`config.mk`:
```
export PLATFORM = asap7
export DESIGN_NAME = mem_req_arbiter
export DESIGN_NICKNAME = d
export VERILOG_FILES = /design/src/rtl/mem_req_arbiter_pkg.sv /design/src/rtl/arb_starve_ctr.sv /design/src/rtl/mem_req_arbiter.sv
export SDC_FILE = /design/constraint.sdc
export NUM_CORES = 1
export LEC_CHECK = 0
export ABC_AREA = 1
export BUFFER_PORTS_ARGS = -buffer_cell BUFx2_ASAP7_75t_R
export CAP_MARGIN = 20
export CORE_ASPECT_RATIO = 0.9
export CORE_MARGIN = 1
export CORE_UTILIZATION = 48
export CORNER = TC
export CTS_CLUSTER_SIZE = 20
export DETAILED_ROUTE_END_ITERATION = 16
export GPL_ROUTABILITY_DRIVEN = 0
export GPL_TIMING_DRIVEN = 0
export PLACE_DENSITY = 0.84
export RECOVER_POWER = 100
export SLEW_MARGIN = 20
export SYNTH_ARGS = -nofsm -noshare
export SYNTH_HDL_FRONTEND = slang
export SYNTH_HIERARCHICAL = 1
export SYNTH_MINIMUM_KEEP_SIZE = 0
export SYNTH_SLANG_ARGS = --single-unit
```
`constraint.sdc`:
```
# times in ps, capacitances in fF
create_clock -name clk -period 310 [get_ports clk]
set_input_delay 46.5 -clock clk [delete_from_list [all_inputs] [get_ports clk]]
set_output_delay 46.5 -clock clk [all_outputs]
set_load 5 [all_outputs]
```
`src/rtl/mem_req_arbiter_pkg.sv`:
```
// rtl/mem_req_arbiter_pkg.sv - shared encodings and helpers for the memory request arbiter
package mem_req_arbiter_pkg;

    typedef enum logic [1:0] {
        IDLE  = 2'd0,
        ISSUE = 2'd1,
        WAIT  = 2'd2,
        DRAIN = 2'd3
    } arb_state_t;

    typedef enum logic {
        OWN_LSB = 1'b0,
        OWN_IC  = 1'b1
    } arb_owner_t;

    localparam logic [2:0] LEN_B = 3'd1;
    localparam logic [2:0] LEN_H = 3'd2;
    localparam logic [2:0] LEN_W = 3'd4;

    localparam logic [1:0] IO_HI = 2'b11;

    typedef struct packed {
        logic        we;
        logic [31:0] addr;
        logic [2:0]  len;
        logic [31:0] wdata;
    } mem_cmd_t;

    function automatic logic [31:0] len_mask(input logic [2:0] len);
        case (len)
            LEN_B:   return 32'h0000_00FF;
            LEN_H:   return 32'h0000_FFFF;
            default: return 32'hFFFF_FFFF;
        endcase
    endfunction

endpackage

```
`src/rtl/arb_starve_ctr.sv`:
```
// rtl/arb_starve_ctr.sv - saturating count of LSB grants taken while icache waits
module arb_starve_ctr #(
    parameter int MAX = 4
) (
    input  logic clk,
    input  logic rst,
    input  logic en,
    input  logic clr,
    input  logic inc,
    output logic full
);
    localparam int             W     = $clog2(MAX + 1);
    localparam logic [W-1:0]   MAX_V = W'(MAX);

    logic [W-1:0] cnt;

    always_ff @(posedge clk or negedge rst) begin
        if (!rst) begin
            cnt <= '0;
        end else if (en) begin
            if (clr) begin
                cnt <= '0;
            end else if (inc && cnt != MAX_V) begin
                cnt <= cnt + W'(1);
            end
        end
    end

    assign full = (cnt == MAX_V);

endmodule

```
`src/rtl/mem_req_arbiter.sv`:
```
// rtl/mem_req_arbiter.sv - icache/LSB arbiter for the single memory port; ARB_PERF_CNT_EN adds perf counters
module mem_req_arbiter #(
    parameter int         STARVE_MAX = 4,
    parameter logic [1:0] IO_HI      = mem_req_arbiter_pkg::IO_HI
) (
    input  logic        clk,
    input  logic        rst,
    input  logic        rdy,
    input  logic        clr,
    input  logic        io_buffer_full,
    input  logic        ic_req,
    input  logic [31:0] ic_addr,
    output logic        ic_done,
    output logic [31:0] ic_data,
    input  logic        lsb_req,
    input  logic        lsb_we,
    input  logic [31:0] lsb_addr,
    input  logic [2:0]  lsb_len,
    input  logic [31:0] lsb_wdata,
    output logic        lsb_done,
    output logic [31:0] lsb_rdata,
    output logic        mc_valid,
    output logic        mc_we,
    output logic [31:0] mc_addr,
    output logic [2:0]  mc_len,
    output logic [31:0] mc_wdata,
    input  logic        mc_done,
    input  logic [31:0] mc_rdata
`ifdef ARB_PERF_CNT_EN
    ,
    output logic [31:0] perf_ic_grants,
    output logic [31:0] perf_lsb_grants,
    output logic [31:0] perf_io_stall
`endif
);
    import mem_req_arbiter_pkg::*;

    arb_state_t state;
    arb_owner_t owner;
    mem_cmd_t   cmd_r;

    logic lsb_io_blocked;
    logic lsb_elig;
    logic arb_en;
    logic starve_full;
    logic grant_ic;
    logic grant_lsb;
    logic cancel;

    always_comb begin
        lsb_io_blocked = lsb_req && lsb_we && (lsb_addr[17:16] == IO_HI) && io_buffer_full;
        lsb_elig       = lsb_req && !lsb_io_blocked;
        arb_en         = (state == IDLE) && !clr;
        grant_ic       = arb_en && ic_req && (starve_full || !lsb_elig);
        grant_lsb      = arb_en && lsb_elig && !(ic_req && starve_full);
        // A store has already been committed by the ROB, so a flush never drops it.
        cancel         = clr && !(owner == OWN_LSB && cmd_r.we);
    end

    arb_starve_ctr #(
        .MAX (STARVE_MAX)
    ) u_starve (
        .clk  (clk),
        .rst  (rst),
        .en   (rdy),
        .clr  (clr || !ic_req || grant_ic),
        .inc  (grant_lsb),
        .full (starve_full)
    );

    always_ff @(posedge clk or negedge rst) begin
        if (!rst) begin
            state     <= IDLE;
            owner     <= OWN_LSB;
            cmd_r     <= '0;
            mc_valid  <= 1'b0;
            ic_done   <= 1'b0;
            ic_data   <= '0;
            lsb_done  <= 1'b0;
            lsb_rdata <= '0;
        end else if (rdy) begin
            mc_valid <= 1'b0;
            ic_done  <= 1'b0;
            lsb_done <= 1'b0;
            case (state)
                IDLE: begin
                    if (grant_ic) begin
                        owner    <= OWN_IC;
                        cmd_r    <= '{we: 1'b0, addr: ic_addr, len: LEN_W, wdata: 32'd0};
                        mc_valid <= 1'b1;
                        state    <= ISSUE;
                    end else if (grant_lsb) begin
                        owner    <= OWN_LSB;
                        cmd_r    <= '{we: lsb_we, addr: lsb_addr, len: lsb_len,
                                      wdata: lsb_we ? lsb_wdata : 32'd0};
                        mc_valid <= 1'b1;
                        state    <= ISSUE;
                    end
                end
                ISSUE: begin
                    state <= cancel ? DRAIN : WAIT;
                end
                WAIT: begin
                    if (mc_done) begin
                        state <= IDLE;
                        if (!cancel) begin
                            if (owner == OWN_IC) begin
                                ic_done <= 1'b1;
                                ic_data <= mc_rdata;
                            end else begin
                                lsb_done  <= 1'b1;
                                lsb_rdata <= cmd_r.we ? 32'd0 : (mc_rdata & len_mask(cmd_r.len));
                            end
                        end
                    end else if (cancel) begin
                        state <= DRAIN;
                    end
                end
                DRAIN: begin
                    if (mc_done) begin
                        state <= IDLE;
                    end
                end
                default: state <= IDLE;
            endcase
        end
    end

    assign mc_we    = cmd_r.we;
    assign mc_addr  = cmd_r.addr;
    assign mc_len   = cmd_r.len;
    assign mc_wdata = cmd_r.wdata;

`ifdef ARB_PERF_CNT_EN
    always_ff @(posedge clk or negedge rst) begin
        if (!rst) begin
            perf_ic_grants  <= '0;
            perf_lsb_grants <= '0;
            perf_io_stall   <= '0;
        end else if (rdy) begin
            if (grant_ic) begin
                perf_ic_grants <= perf_ic_grants + 32'd1;
            end
            if (grant_lsb) begin
                perf_lsb_grants <= perf_lsb_grants + 32'd1;
            end
            if (arb_en && lsb_io_blocked) begin
                perf_io_stall <= perf_io_stall + 32'd1;
            end
        end
    end
`endif

endmodule

```
==> reports/results.md, run 1 <==
Routing
• 3030 um — routed wire length
• 238 — DRT iter0 DRCs
• 0 — antenna-violating nets left
• 1030 um — M2 WL
• 0 — drt drc
• 9571 — routed vias
• 457 um — length of routed M4 wiring
• 5.96 — detailed-route vias per instance
• 1.88 um — detailed-route wire length per cell
• 5 — length of the first detailed-routing pass in iterations
• 1440 um — length of routed M3 wiring

Setup path
• reg2reg — critical path start-end classification
• register — crit path capture type
• 367 ps — data arrival time at the worst-slack endpoint
• DFFASRHQNx1_ASAP7_75t_R — Critical-path top delay cell
• 373 ps — data required time at the worst endpoint
• NAND2x2_ASAP7_75t_R — most frequent cell on the critical path
• 5 — Max Fanout on Critical Path
• NAND2x2, NOR2x2, OAI21x1, BUFx6f, INVx3, OR3x2, INVx2, AND3x1, NAND2x1, NAND2x2 — CP cell instances
• 72 ps — critical path's largest stage delay
• register — sort of element at the start of the critical path

Floorplan
• 237 um^2 — core box area
• 18.3 um — die extent in x
• 54 — cell row count
• 48.4% — Initial Util
• 275 — number of top-level pins
• 16.7 um — Die H
• 305 um^2 — die area

Yosys
• 115 um^2 — post-synth design cell area
• DFFASRHQNx1_ASAP7_75t_R (47%), NAND2x1_ASAP7_75t_R (12%), OAI21x1_ASAP7_75t_R (8.0%), NOR2x1_ASAP7_75t_R (7.2%), INVx1_ASAP7_75t_R (7.2%) — leading cell types by total area after synthesis
• 141 — number of flip-flops and latches in the synthesized netlist
• 100% — share of flip-flops with an asynchronous set or reset after synthesis
• 33 — Yosys warnings
• 25 — unique cell type count in the Yosys netlist
• DFFASRHQNx1_ASAP7_75t_R — top_reg_cell synth
• 46.6% — share of Yosys cell area claimed by the top area cell type
• 863 — synthesized netlist cell count
• 46.6% — sequential fraction of the synthesis area
• 0.133 um^2 — post-synthesis average cell area
• DFFASRHQNx1_ASAP7_75t_R — area leader, netlist

Power and ir drop
• 20100 nW/um^2 — power per cell area
• 52.0% — combinational group share of total power
• 1.80 mW — internal power
• 45.4% — proportion of total power due to net switching
• 10.8 mV — maximum vdd ir drop
• 1.50 mW — Switching Power
• 32.0% — Reg power frac
• 116 nW — leakage power total
• 16.0% — share of power burned in the clock network

STA
• 0 — final number of hold-violating endpoints
• 1.84 ps — worst hold slack
• 97.9% — Final period util
• 0 — final max-slew violation count
• 303 ps — post-layout min period
• yes — setup repair after global routing missed its margin
• 3.30 GHz — maximum clock frequency
• 0 — count of endpoints failing setup in the final report
• 13.8% — remaining max-slew budget at the tightest pin
• 5.93 ps — final worst clock skew
• 276 ps — Worst-Margin Slew

Clock tree
• 2 — maximum clock path buffer count
• done — TritonCTS clock tree
• BUFx4_ASAP7_75t_R — clk root buf
• 17 ps — clock edge transition at the registers on the reported setup and hold paths
• 17 — number of clock buffers inserted by TritonCTS
• 4 — H-tree level count
• 141 — number of clock sinks
• 84 ps — later-pin clock latency in the skew report

Outcome
• finished clean — status

Flow run
• 0 — max capacitance violation total

Placement
• 145 um^2 — placed instance area
• 2100 um — half-perimeter wire length of the detailed placement result
• 273 — count of buffers inserted at the top-level ports

Finish
• 1624 — Final Net Count
• 43.0% — area growth from synthesis to final layout
• 38.3% — fraction of layout instances using a drive strength above 1
• 69.3% — Util after Layout
• 0 — antenna diode instance count
• 164 um^2 — final instance area
• 1110 — count of filler cells inserted in the layout

Global routing
• 11.9% — global-route usage over all layers
• 0 — total grt overflow
• 55 — pin count of the biggest net entering global routing
• 4700 um — wire length of the first global-routing pass
• 9253 — via count of the first global-routing pass

Min path
• in2reg — kind of path behind the tightest hold check

-- synth_stat cells (2+ instances only) --
cell,count
OAI22x1_ASAP7_75t_R,16
OAI21x1_ASAP7_75t_R,79
AND2x2_ASAP7_75t_R,13
NOR2x1_ASAP7_75t_R,95
DFFASRHQNx1_ASAP7_75t_R,141
NAND2x2_ASAP7_75t_R,5
OR3x1_ASAP7_75t_R,3
NAND2x1_ASAP7_75t_R,164
BUFx2_ASAP7_75t_R,22
INVx1_ASAP7_75t_R,189
INVx3_ASAP7_75t_R,2
BUFx6f_ASAP7_75t_R,7
AND3x1_ASAP7_75t_R,6
AO21x1_ASAP7_75t_R,51
BUFx4f_ASAP7_75t_R,7
NAND3x1_ASAP7_75t_R,34
BUFx3_ASAP7_75t_R,11
INVx2_ASAP7_75t_R,3
AOI21x1_ASAP7_75t_R,8
TIEHIx1_ASAP7_75t_R,2
-- what timing repair did --
action	in CTS	in global routing
hold buffers	164	16
gates resized for setup	3	6
hold endpoints to repair	237	17
pin swaps	0	2
setup buffers	7	1
endpoints found under the setup margin	42	41
-- power groups by stage --
stage / clock network, mW / logic [mW] / registers (mW)
finish: 0.528 / 1.72 / 1.06
CTS: 0.532 / 1.71 / 1.05
floorplan: 0 / 1.23 / 1.05
detailed placement: 0 / 1.66 / 1.07
global placement: 0 / 1.64 / 1.07
global route: 0.550 / 1.79 / 1.07
-- worst paths after layout --
kind	startpoint	end	slack, ps	cells after the start
max	state[0]	u_starve/cnt[1]	7	10
min	lsb_addr[0]	mc_addr[0]	2	5
max reg2reg	state[0]	u_starve/cnt[1]	7	10
min reg2reg	lsb_rdata[18]	lsb_rdata[18]	57	1
max in group asynchronous	rst	mc_addr[3]	85	5
min in group asynchronous	rst	ic_data[30]	7	4
-- placed cells by master (no fill, tap or decap), types with 3 or more instances in the layout --
master,n
CKINVDCx5p33_ASAP7_75t_R,3
NAND2x1_ASAP7_75t_R,163
BUFx6f_ASAP7_75t_R,11
INVx6_ASAP7_75t_R,3
OAI22x1_ASAP7_75t_R,16
DFFASRHQNx1_ASAP7_75t_R,141
AO21x1_ASAP7_75t_R,51
AND2x2_ASAP7_75t_R,13
INVx3_ASAP7_75t_R,3
TIEHIx1_ASAP7_75t_R,141
INVx1_ASAP7_75t_R,188
BUFx4f_ASAP7_75t_R,5
BUFx3_ASAP7_75t_R,15
NAND3x1_ASAP7_75t_R,34
NOR2x1_ASAP7_75t_R,93
AOI21x1_ASAP7_75t_R,8
OAI21x1_ASAP7_75t_R,79
BUFx2_ASAP7_75t_R,479
AND3x1_ASAP7_75t_R,6
INVx2_ASAP7_75t_R,3
INVx4_ASAP7_75t_R,5
BUFx10_ASAP7_75t_R,17
NAND2x2_ASAP7_75t_R,6
-- layer usage --
layer | up-vias | part of all wire (%) | track usage, %
M1 | 3675 | - | -
M2 | 4987 | 34 | 26.7
M3 | 777 | 48 | 23.4
M4 | 132 | 15 | 5.65
M5 | 0 | 3.3 | 2.82
M6 | 0 | 0 | 0
M7 | - | 0 | 0
-- kinds of logic (layout without fill, tap and decap cells) --
logic type	Yosys count	count (layout)	share of synthesized area (%)
other	2	141	0.0762
DFF	141	141	46.6
AOI/OAI and AO/OA	157	157	15.1
and+or+nand+nor	321	321	26.9
buffers and inverters	242	737	11.4
-- cell type report --
| cell class | count | area [um^2] | share of cell area (%) |
|---|---|---|---|
| Clock inverter | 14 | 2.36 | 1.44 |
| Sequential cell | 141 | 53.5 | 32.6 |
| Timing Repair Buffer | 464 | 34.0 | 20.7 |
| Multi-Input combinational cell | 478 | 48.4 | 29.5 |
| Inverter | 195 | 8.70 | 5.30 |
| Tap cell | 108 | 3.15 | 1.92 |
| Buffer | 46 | 4.43 | 2.70 |
| Clock buffer | 18 | 3.57 | 2.18 |
| Tie cell | 141 | 6.17 | 3.76 |
-- state kept, by name (all words and copies together) (netlist names) --
name and cells:
mc_addr 32, state 2, mc_valid 1, lsb_done 1, owner 1, mc_wdata 32, ic_done 1, mc_len 3
mc_we 1, ic_data 32, lsb_rdata 32, u_starve/cnt 3
-- through the flow --
step / TNS [ps] / total power, mW / cells / worst slack (ps)
6_report: 0 / 3.30 / 1605 / 6.55
3_3_place_gp: -138 / 2.71 / 1383 / -55.0
5_1_grt: -0.974 / 3.41 / 1605 / -0.417
3_5_place_dp: -191 / 2.73 / 1386 / -56.1
2_1_floorplan: -54.1 / 2.27 / 1002 / -28.2
4_1_cts: 0 / 3.29 / 1588 / 3.96
-- worst max-delay path, delay by kind of cell, from the launching register on --
family                 cells  cell delay (ps)
AND/OR/NAND/NOR            6              150
AO/OA/AOI/OAI              1               14
flip-flops                 1               72
buffers and inverters      3               43
Power figures use the tool's default switching activity.
==> run 2, diff against run 1 <==
--- a/config.mk
+++ b/config.mk
@@ -10,13 +10,13 @@
 export CAP_MARGIN = 20
 export CORE_ASPECT_RATIO = 0.9
 export CORE_MARGIN = 1
-export CORE_UTILIZATION = 48
+export CORE_UTILIZATION = 53
 export CORNER = TC
 export CTS_CLUSTER_SIZE = 20
 export DETAILED_ROUTE_END_ITERATION = 16
 export GPL_ROUTABILITY_DRIVEN = 0
 export GPL_TIMING_DRIVEN = 0
-export PLACE_DENSITY = 0.84
+export PLACE_DENSITY = 0.87
 export RECOVER_POWER = 100
 export SLEW_MARGIN = 20
 export SYNTH_ARGS = -nofsm -noshare
==> constraint.sdc (replaced) <==
# times in ps, capacitances in fF
create_clock -name clk -period 280 [get_ports clk]
set_input_delay 42 -clock clk [delete_from_list [all_inputs] [get_ports clk]]
set_output_delay 42 -clock clk [all_outputs]
set_load 5 [all_outputs]
==> run 2 against run 1 <==
The flow now finishes with violations (negative setup slack); critical path type unchanged; clock skew down 0.30 ps; largest power group unchanged; combinational power rose by 20%; clock power rose by 11%; highest routed layer unchanged; worst setup slack got worse by 31 ps; sequential power grew 10%; non-clock buffer count up 75; total power up 16%; sequential share of layout area is 2.3 points lower.
==> reports/results.md, run 2 (synthesis gave the netlist of run 1 again) <==
Power and ir drop
• 30.7% — Reg power frac, was 32.0%
• 2.08 mW — internal power, was 1.80 mW
• 138 nW — leakage power total, was 116 nW
• 54.1% — combinational group share of total power, was 52.0%
• 15.3% — share of power burned in the clock network, was 16.0%
• 1.75 mW — Switching Power, was 1.50 mW
• 21700 nW/um^2 — power per cell area, was 20100 nW/um^2
• 13.7 mV — maximum vdd ir drop, was 10.8 mV
• 45.7% — proportion of total power due to net switching, was 45.4%

Finish
• 0 — antenna diode instance count, unchanged
• 83.0% — Util after Layout, was 69.3%
• BUFx2_ASAP7_75t_R — leading cell type in the layout, fill and taps excluded, unchanged
• 53.8% — area growth from synthesis to final layout, was 43.0%
• 177 um^2 — final instance area, was 164 um^2
• BUFx2_ASAP7_75t_R (507), INVx1_ASAP7_75t_R (187), DFFASRHQNx1_ASAP7_75t_R (141), TIEHIx1_ASAP7_75t_R (141), NAND2x1_ASAP7_75t_R (125) — most frequent cells in the layout, was BUFx2_ASAP7_75t_R (479), INVx1_ASAP7_75t_R (188), NAND2x1_ASAP7_75t_R (163)
• 43.8% — fraction of layout instances using a drive strength above 1, was 38.3%
• 1699 — Final Net Count, was 1624
• 820 — count of filler cells inserted in the layout, was 1110

Placement
• -83.8 ps — setup slack after placement, was -56.1 ps
• 273 — count of buffers inserted at the top-level ports, unchanged
• 2080 um — half-perimeter wire length of the detailed placement result, was 2100 um
• 145 um^2 — placed instance area, about the same

Setup path
• register — sort of element at the start of the critical path, unchanged
• NAND2x2, BUFx6f, NOR2x2, INVx2, BUFx3, AOI211x1, BUFx3, NAND2x1, OAI21x1 — CP cell instances, was NAND2x2, NOR2x2, OAI21x1, BUFx6f, INVx3, OR3x2, INVx2, AND3x1, NAND2x1, NAND2x2
• DFFASRHQNx1_ASAP7_75t_R — Critical-path top delay cell, unchanged
• 69 ps — critical path's largest stage delay, was 72 ps
• -24 ps — reg-to-reg slack, setup, was 7 ps
• register — crit path capture type, unchanged
• 6 — Max Fanout on Critical Path, was 5
• 368 ps — data arrival time at the worst-slack endpoint, was 367 ps
• state[1] — source of the worst register-to-register timing path, was state[0]
• mc_addr[21] — last element of the critical path, was u_starve/cnt[1]
• BUFx3_ASAP7_75t_R — most frequent cell on the critical path, was NAND2x2_ASAP7_75t_R
• mc_addr[21] — Reg2Reg Capture Point, was u_starve/cnt[1]
• reg2reg — critical path start-end classification, unchanged
• 9 — R2R cell count, was 10
• 344 ps — data required time at the worst endpoint, was 373 ps
• state[1] — Critical path origin, was state[0]

STA
• 67 — count of endpoints failing setup in the final report, was 0
• 279 ps — Worst-Margin Slew, was 276 ps
• 0 — final number of hold-violating endpoints, unchanged
• 3.29 GHz — maximum clock frequency, was 3.30 GHz
• 0 — final max-slew violation count, unchanged
• 5.63 ps — final worst clock skew, was 5.93 ps
• 3.16 ps — worst hold slack, was 1.84 ps
• yes — setup repair after global routing missed its margin, unchanged
• 12.8% — remaining max-slew budget at the tightest pin, was 13.8%
• 109% — Final period util, was 97.9%
• -24.2 ps — final worst slack, was 6.55 ps
• 304 ps — post-layout min period, was 303 ps

Outcome
• negative setup slack — violations in the final reports
• complete, but fails checks — status, was finished clean

Routing
• 4 — length of the first detailed-routing pass in iterations, was 5
• 0 — drt drc, unchanged
• 0 — antenna-violating nets left, unchanged
• 2.05 um — detailed-route wire length per cell, was 1.88 um
• 139 — DRT iter0 DRCs, was 238
• 10400 — routed vias, was 9571
• 3430 um — routed wire length, was 3030 um
• 6.20 — detailed-route vias per instance, was 5.96

Clock tree
• 17 — number of clock buffers inserted by TritonCTS, unchanged
• BUFx4_ASAP7_75t_R — clk root buf, unchanged
• 4 — H-tree level count, unchanged
• done — TritonCTS clock tree, unchanged
• 141 — number of clock sinks, unchanged
• 85 ps — later-pin clock latency in the skew report, was 84 ps
• 18 ps — clock edge transition at the registers on the reported setup and hold paths, was 17 ps
• 2 — maximum clock path buffer count, unchanged

Min path
• 4 — depth of the worst hold-timing path, was 5
• lsb_wdata[2] — source of the worst hold timing path, was lsb_addr[0]
• in2reg — kind of path behind the tightest hold check, unchanged

Floorplan
• 16.0 um — Die H, was 16.7 um
• 280 um^2 — die area, was 305 um^2
• 275 — number of top-level pins, unchanged
• 17.5 um — die extent in x, was 18.3 um
• 51 — cell row count, was 54
• 213 um^2 — core box area, was 237 um^2
• 54.0% — Initial Util, was 48.4%

Global routing
• 10000 — via count of the first global-routing pass, was 9253
• 14.0% — global-route usage over all layers, was 11.9%
• 0 — total grt overflow, unchanged
• 5040 um — wire length of the first global-routing pass, was 4700 um
• 58 — pin count of the biggest net entering global routing, was 55

Flow run
• 0 — max capacitance violation total, unchanged

[run 2: changes by cell type in the layout (fill, tap and decap cells not counted), sizes merged]
cell / delta
CKINVDC: +4
INV: -3
BUF: +74
[run 2: metrics by stage]
step	setup TNS, ps	total power [mW]	cells
2_1_floorplan	-162	2.52	1002
3_3_place_gp	-3693	2.99	1377
3_5_place_dp	-2619	3.02	1379
4_1_cts	-86.6	3.69	1649
5_1_grt	-1638	3.93	1674
6_report	-841	3.83	1674
[run 2: how the worst min path moves through the flow]
stage                          to
CTS                  mc_wdata[11]
finish                mc_wdata[2]
global placement    lsb_rdata[16]
detailed placement  lsb_rdata[27]
global route          mc_wdata[2]
floorplan              ic_data[0]
[run 2: routing by layer]
metal	GRT usage, %	share of wire [%]	wire length (um)	vias to the layer above
M7	0	0	0	-
M6	0	0	0	0
M5	4.10	3.8	129	0
M4	5.55	15	518	148
M3	29.8	52	1790	969
M2	28.9	29	994	5438
M1	-	-	-	3825
[run 2: worst max-delay path, delay by kind of cell (launching register included)]
kind,cells,cell delay [ps]
buffers and inverters,4,100
flip-flops,1,69
AO/OA/AOI/OAI,2,66
AND/OR/NAND/NOR,3,45
[run 2: power groups by stage]
stage	Sequential (mW)	Clock [mW]	Combinational, mW
floorplan	1.16	0	1.36
global placement	1.18	0	1.81
detailed placement	1.18	0	1.83
CTS	1.16	0.585	1.94
global route	1.19	0.604	2.14
finish	1.17	0.584	2.07
[run 2: what timing repair did]
action	CTS	global route
pin swaps	11	16
hold buffers	220	5
cloned	1	7
setup endpoints to repair	136	132
resized for setup	46	87
hold endpoints to repair	161	5
setup buffers	18	13
[run 2: area by class of cell]
type | instances | area, um^2 | share of cell area [%]
sequential | 141 | 53.5 | 30.3
buffer | 46 | 6.90 | 3.91
inverter | 195 | 8.75 | 4.95
multi-input combinational | 478 | 50.6 | 28.6
tie | 141 | 6.17 | 3.49
clock buffer | 17 | 3.37 | 1.91
tap | 102 | 2.97 | 1.68
clock inverter | 15 | 3.32 | 1.88
timing repair buffer | 539 | 41.1 | 23.3
==> run 3, diff against run 2 <==
--- a/config.mk
+++ b/config.mk
@@ -14,9 +14,8 @@
 export CORNER = TC
 export CTS_CLUSTER_SIZE = 20
 export DETAILED_ROUTE_END_ITERATION = 16
-export GPL_ROUTABILITY_DRIVEN = 0
 export GPL_TIMING_DRIVEN = 0
-export PLACE_DENSITY = 0.87
+export PLACE_DENSITY = 0.92
 export RECOVER_POWER = 100
 export SLEW_MARGIN = 20
 export SYNTH_ARGS = -nofsm -noshare
==> run 3 against run 2 <==
The run still ends with negative setup slack unresolved; register-to-register slack got worse by 8 ps; highest routed layer unchanged; routed wire length increased by 2.2%; sequential share of layout area increased by 0.48 points; die area unchanged; clock skew increased by 0.097 ps; largest power group unchanged; non-clock buffer count decreased by 4; sequential power about the same; first-iteration DRC count increased by 1.4%; critical path depth increased by 3; sequential cell count unchanged.
==> reports/results.md, run 3 (synthesis gave the netlist of run 1 again) <==
STA
• 19.9% — remaining max-slew budget at the tightest pin, was 12.8%
• 5.72 ps — final worst clock skew, was 5.63 ps
• 3.21 GHz — maximum clock frequency, was 3.29 GHz
• yes — setup repair after global routing missed its margin, unchanged
• 71 — count of endpoints failing setup in the final report, was 67
• 256 ps — Worst-Margin Slew, was 279 ps
• -32.0 ps — final worst slack, was -24.2 ps
• 312 ps — post-layout min period, was 304 ps
• 111% — Final period util, was 109%
• 2.28 ps — worst hold slack, was 3.16 ps
• 0 — final number of hold-violating endpoints, unchanged
• -632 ps — total negative slack, was -841 ps
• 0 — final max-slew violation count, unchanged

Clock tree
• done — TritonCTS clock tree, unchanged
• BUFx4_ASAP7_75t_R — clk root buf, unchanged
• 2 — maximum clock path buffer count, unchanged
• 17 ps — clock edge transition at the registers on the reported setup and hold paths, was 18 ps
• 141 — number of clock sinks, unchanged
• 85 ps — later-pin clock latency in the skew report, about the same
• 17 — number of clock buffers inserted by TritonCTS, unchanged
• 4 — H-tree level count, unchanged

Power and ir drop
• 2.06 mW — internal power, was 2.08 mW
• 3.77 mW — Power Total, was 3.83 mW
• 31.2% — Reg power frac, was 30.7%
• 15.5% — share of power burned in the clock network, was 15.3%
• 1.71 mW — Switching Power, was 1.75 mW
• 21700 nW/um^2 — power per cell area, about the same
• 9.58 mV — maximum vdd ir drop, was 13.7 mV
• 53.4% — combinational group share of total power, was 54.1%
• 135 nW — leakage power total, was 138 nW
• 45.5% — proportion of total power due to net switching, was 45.7%

Global routing
• 5180 um — wire length of the first global-routing pass, was 5040 um
• 0 — total grt overflow, unchanged
• 9980 — via count of the first global-routing pass, was 10000
• 14.5% — global-route usage over all layers, was 14.0%
• 56 — pin count of the biggest net entering global routing, was 58

Floorplan
• 17.5 um — die extent in x, unchanged
• 51 — cell row count, unchanged
• 16.0 um — Die H, unchanged
• 213 um^2 — core box area, unchanged
• 280 um^2 — die area, unchanged
• 275 — number of top-level pins, unchanged
• 54.0% — Initial Util, unchanged

Setup path
• register — sort of element at the start of the critical path, unchanged
• 65 ps — critical path's largest stage delay, was 69 ps
• INVx2, NAND3x1, INVx1, OAI21x1, BUFx6f, BUFx12f, INVx5, OR3x2, INVx2, AND3x1, NAND2x1, NAND2x2 — CP cell instances, was NAND2x2, BUFx6f, NOR2x2, INVx2, BUFx3, AOI211x1, BUFx3, NAND2x1, OAI21x1
• INVx2_ASAP7_75t_R — most frequent cell on the critical path, was BUFx3_ASAP7_75t_R
• register — crit path capture type, unchanged
• 375 ps — data arrival time at the worst-slack endpoint, was 368 ps
• 343 ps — data required time at the worst endpoint, was 344 ps
• DFFASRHQNx1_ASAP7_75t_R — Critical-path top delay cell, unchanged
• 3 — Max Fanout on Critical Path, was 6
• reg2reg — critical path start-end classification, unchanged
• 12 — R2R cell count, was 9

Min path
• in2reg — kind of path behind the tightest hold check, unchanged
• 5 — depth of the worst hold-timing path, was 4

Finish
• 53.5 um^2 — total area of sequential cells, unchanged
• 48.7 um^2 — area of the multi-input gates, was 50.6 um^2
• 41.6% — fraction of layout instances using a drive strength above 1, was 43.8%
• BUFx2_ASAP7_75t_R (510), INVx1_ASAP7_75t_R (187), NAND2x1_ASAP7_75t_R (157) — most frequent cells in the layout, was BUFx2_ASAP7_75t_R (507), INVx1_ASAP7_75t_R (187), DFFASRHQNx1_ASAP7_75t_R (141), TIEHIx1_ASAP7_75t_R (141), NAND2x1_ASAP7_75t_R (125)
• 51.4% — area growth from synthesis to final layout, was 53.8%
• BUFx2_ASAP7_75t_R — leading cell type in the layout, fill and taps excluded, unchanged
• 0 — antenna diode instance count, unchanged
• 1695 — Final Net Count, was 1699
• 763 — count of filler cells inserted in the layout, was 820

Routing
• 0 — antenna-violating nets left, unchanged
• 0 — drt drc, unchanged
• 1790 um — length of routed M3 wiring, about the same
• 141 — DRT iter0 DRCs, was 139
• 2.10 um — detailed-route wire length per cell, was 2.05 um
• 3510 um — routed wire length, was 3430 um
• 576 um — length of routed M4 wiring, was 518 um
• 994 um — M2 WL, unchanged
• 6.26 — detailed-route vias per instance, was 6.20
• 4 — length of the first detailed-routing pass in iterations, unchanged
• 10400 — routed vias, about the same

Placement
• 273 — count of buffers inserted at the top-level ports, unchanged
• 2090 um — half-perimeter wire length of the detailed placement result, was 2080 um
• 0.572 — placer congestion estimate

Outcome
• negative setup slack — violations in the final reports, unchanged
• complete, but fails checks — status, unchanged

Flow run
• 0 — max capacitance violation total, unchanged

run 3: per-stage QoR:
step / setup slack [ps] / utilization (%) / cell area [um^2] / std cells
floorplan: -58.2 / - / 121 / 1002
global placement: -86.7 / 67.6 / 144 / 1377
detailed placement: -86.9 / 68.0 / 145 / 1379
CTS: -23.2 / 80.0 / 170 / 1640
global route: -38.4 / 81.7 / 174 / 1670
finish: -32.0 / 81.7 / 174 / 1670
run 3: cell type report:
cell class	count	share of cell area, %
plain buffers	47	4.44
clock buffers	18	2.05
clock inverters	14	1.47
inverters	195	5.03
multi-input cells	478	28.0
flip-flops and latches	141	30.7
well taps	102	1.71
tie cells	141	3.55
repair buffers	534	23.0
run 3: power groups by stage:
stage	combinational, mW	sequential [mW]	clock [mW]
finish	2.01	1.18	0.583
global route	2.08	1.19	0.605
detailed placement	1.83	1.18	0
CTS	1.94	1.16	0.582
floorplan	1.36	1.16	0
global placement	1.81	1.18	0
run 3: metal layers:
| metal | GRT usage, % | vias up | share of wire (%) |
|---|---|---|---|
| M1 | - | 3817 | - |
| M2 | 29.8 | 5462 | 28 |
| M3 | 30.3 | 1009 | 51 |
| M4 | 6.50 | 160 | 16 |
| M5 | 4.50 | 0 | 4.1 |
| M6 | 0 | 0 | 0 |
| M7 | 0 | - | 0 |
run 3: final timing paths:
check                                 from               to  slack (ps)
max                        u_starve/cnt[2]  u_starve/cnt[1]         -32
min                           lsb_addr[16]      mc_addr[16]           2
max reg2reg                u_starve/cnt[2]  u_starve/cnt[1]         -32
min reg2reg                  lsb_rdata[20]    lsb_rdata[20]          58
max in group asynchronous              rst     mc_wdata[30]         162
min in group asynchronous              rst      ic_data[25]          33
run 3: repair_timing:
item | in CTS | in global routing
endpoints found under the hold margin | 183 | 13
pin swaps | 11 | 8
endpoints found under the setup margin | 136 | 135
hold buffers | 211 | 12
setup buffers | 17 | 10
gates resized for setup | 58 | 45
cloned | 1 | 9
run 3: critical path, delay by kind of cell (launching register included):
kind | cells | cell delay (ps)
DFF | 1 | 65
buffers and inverters | 6 | 87
and+or+nand+nor | 5 | 116
AOI/OAI and AO/OA | 1 | 18
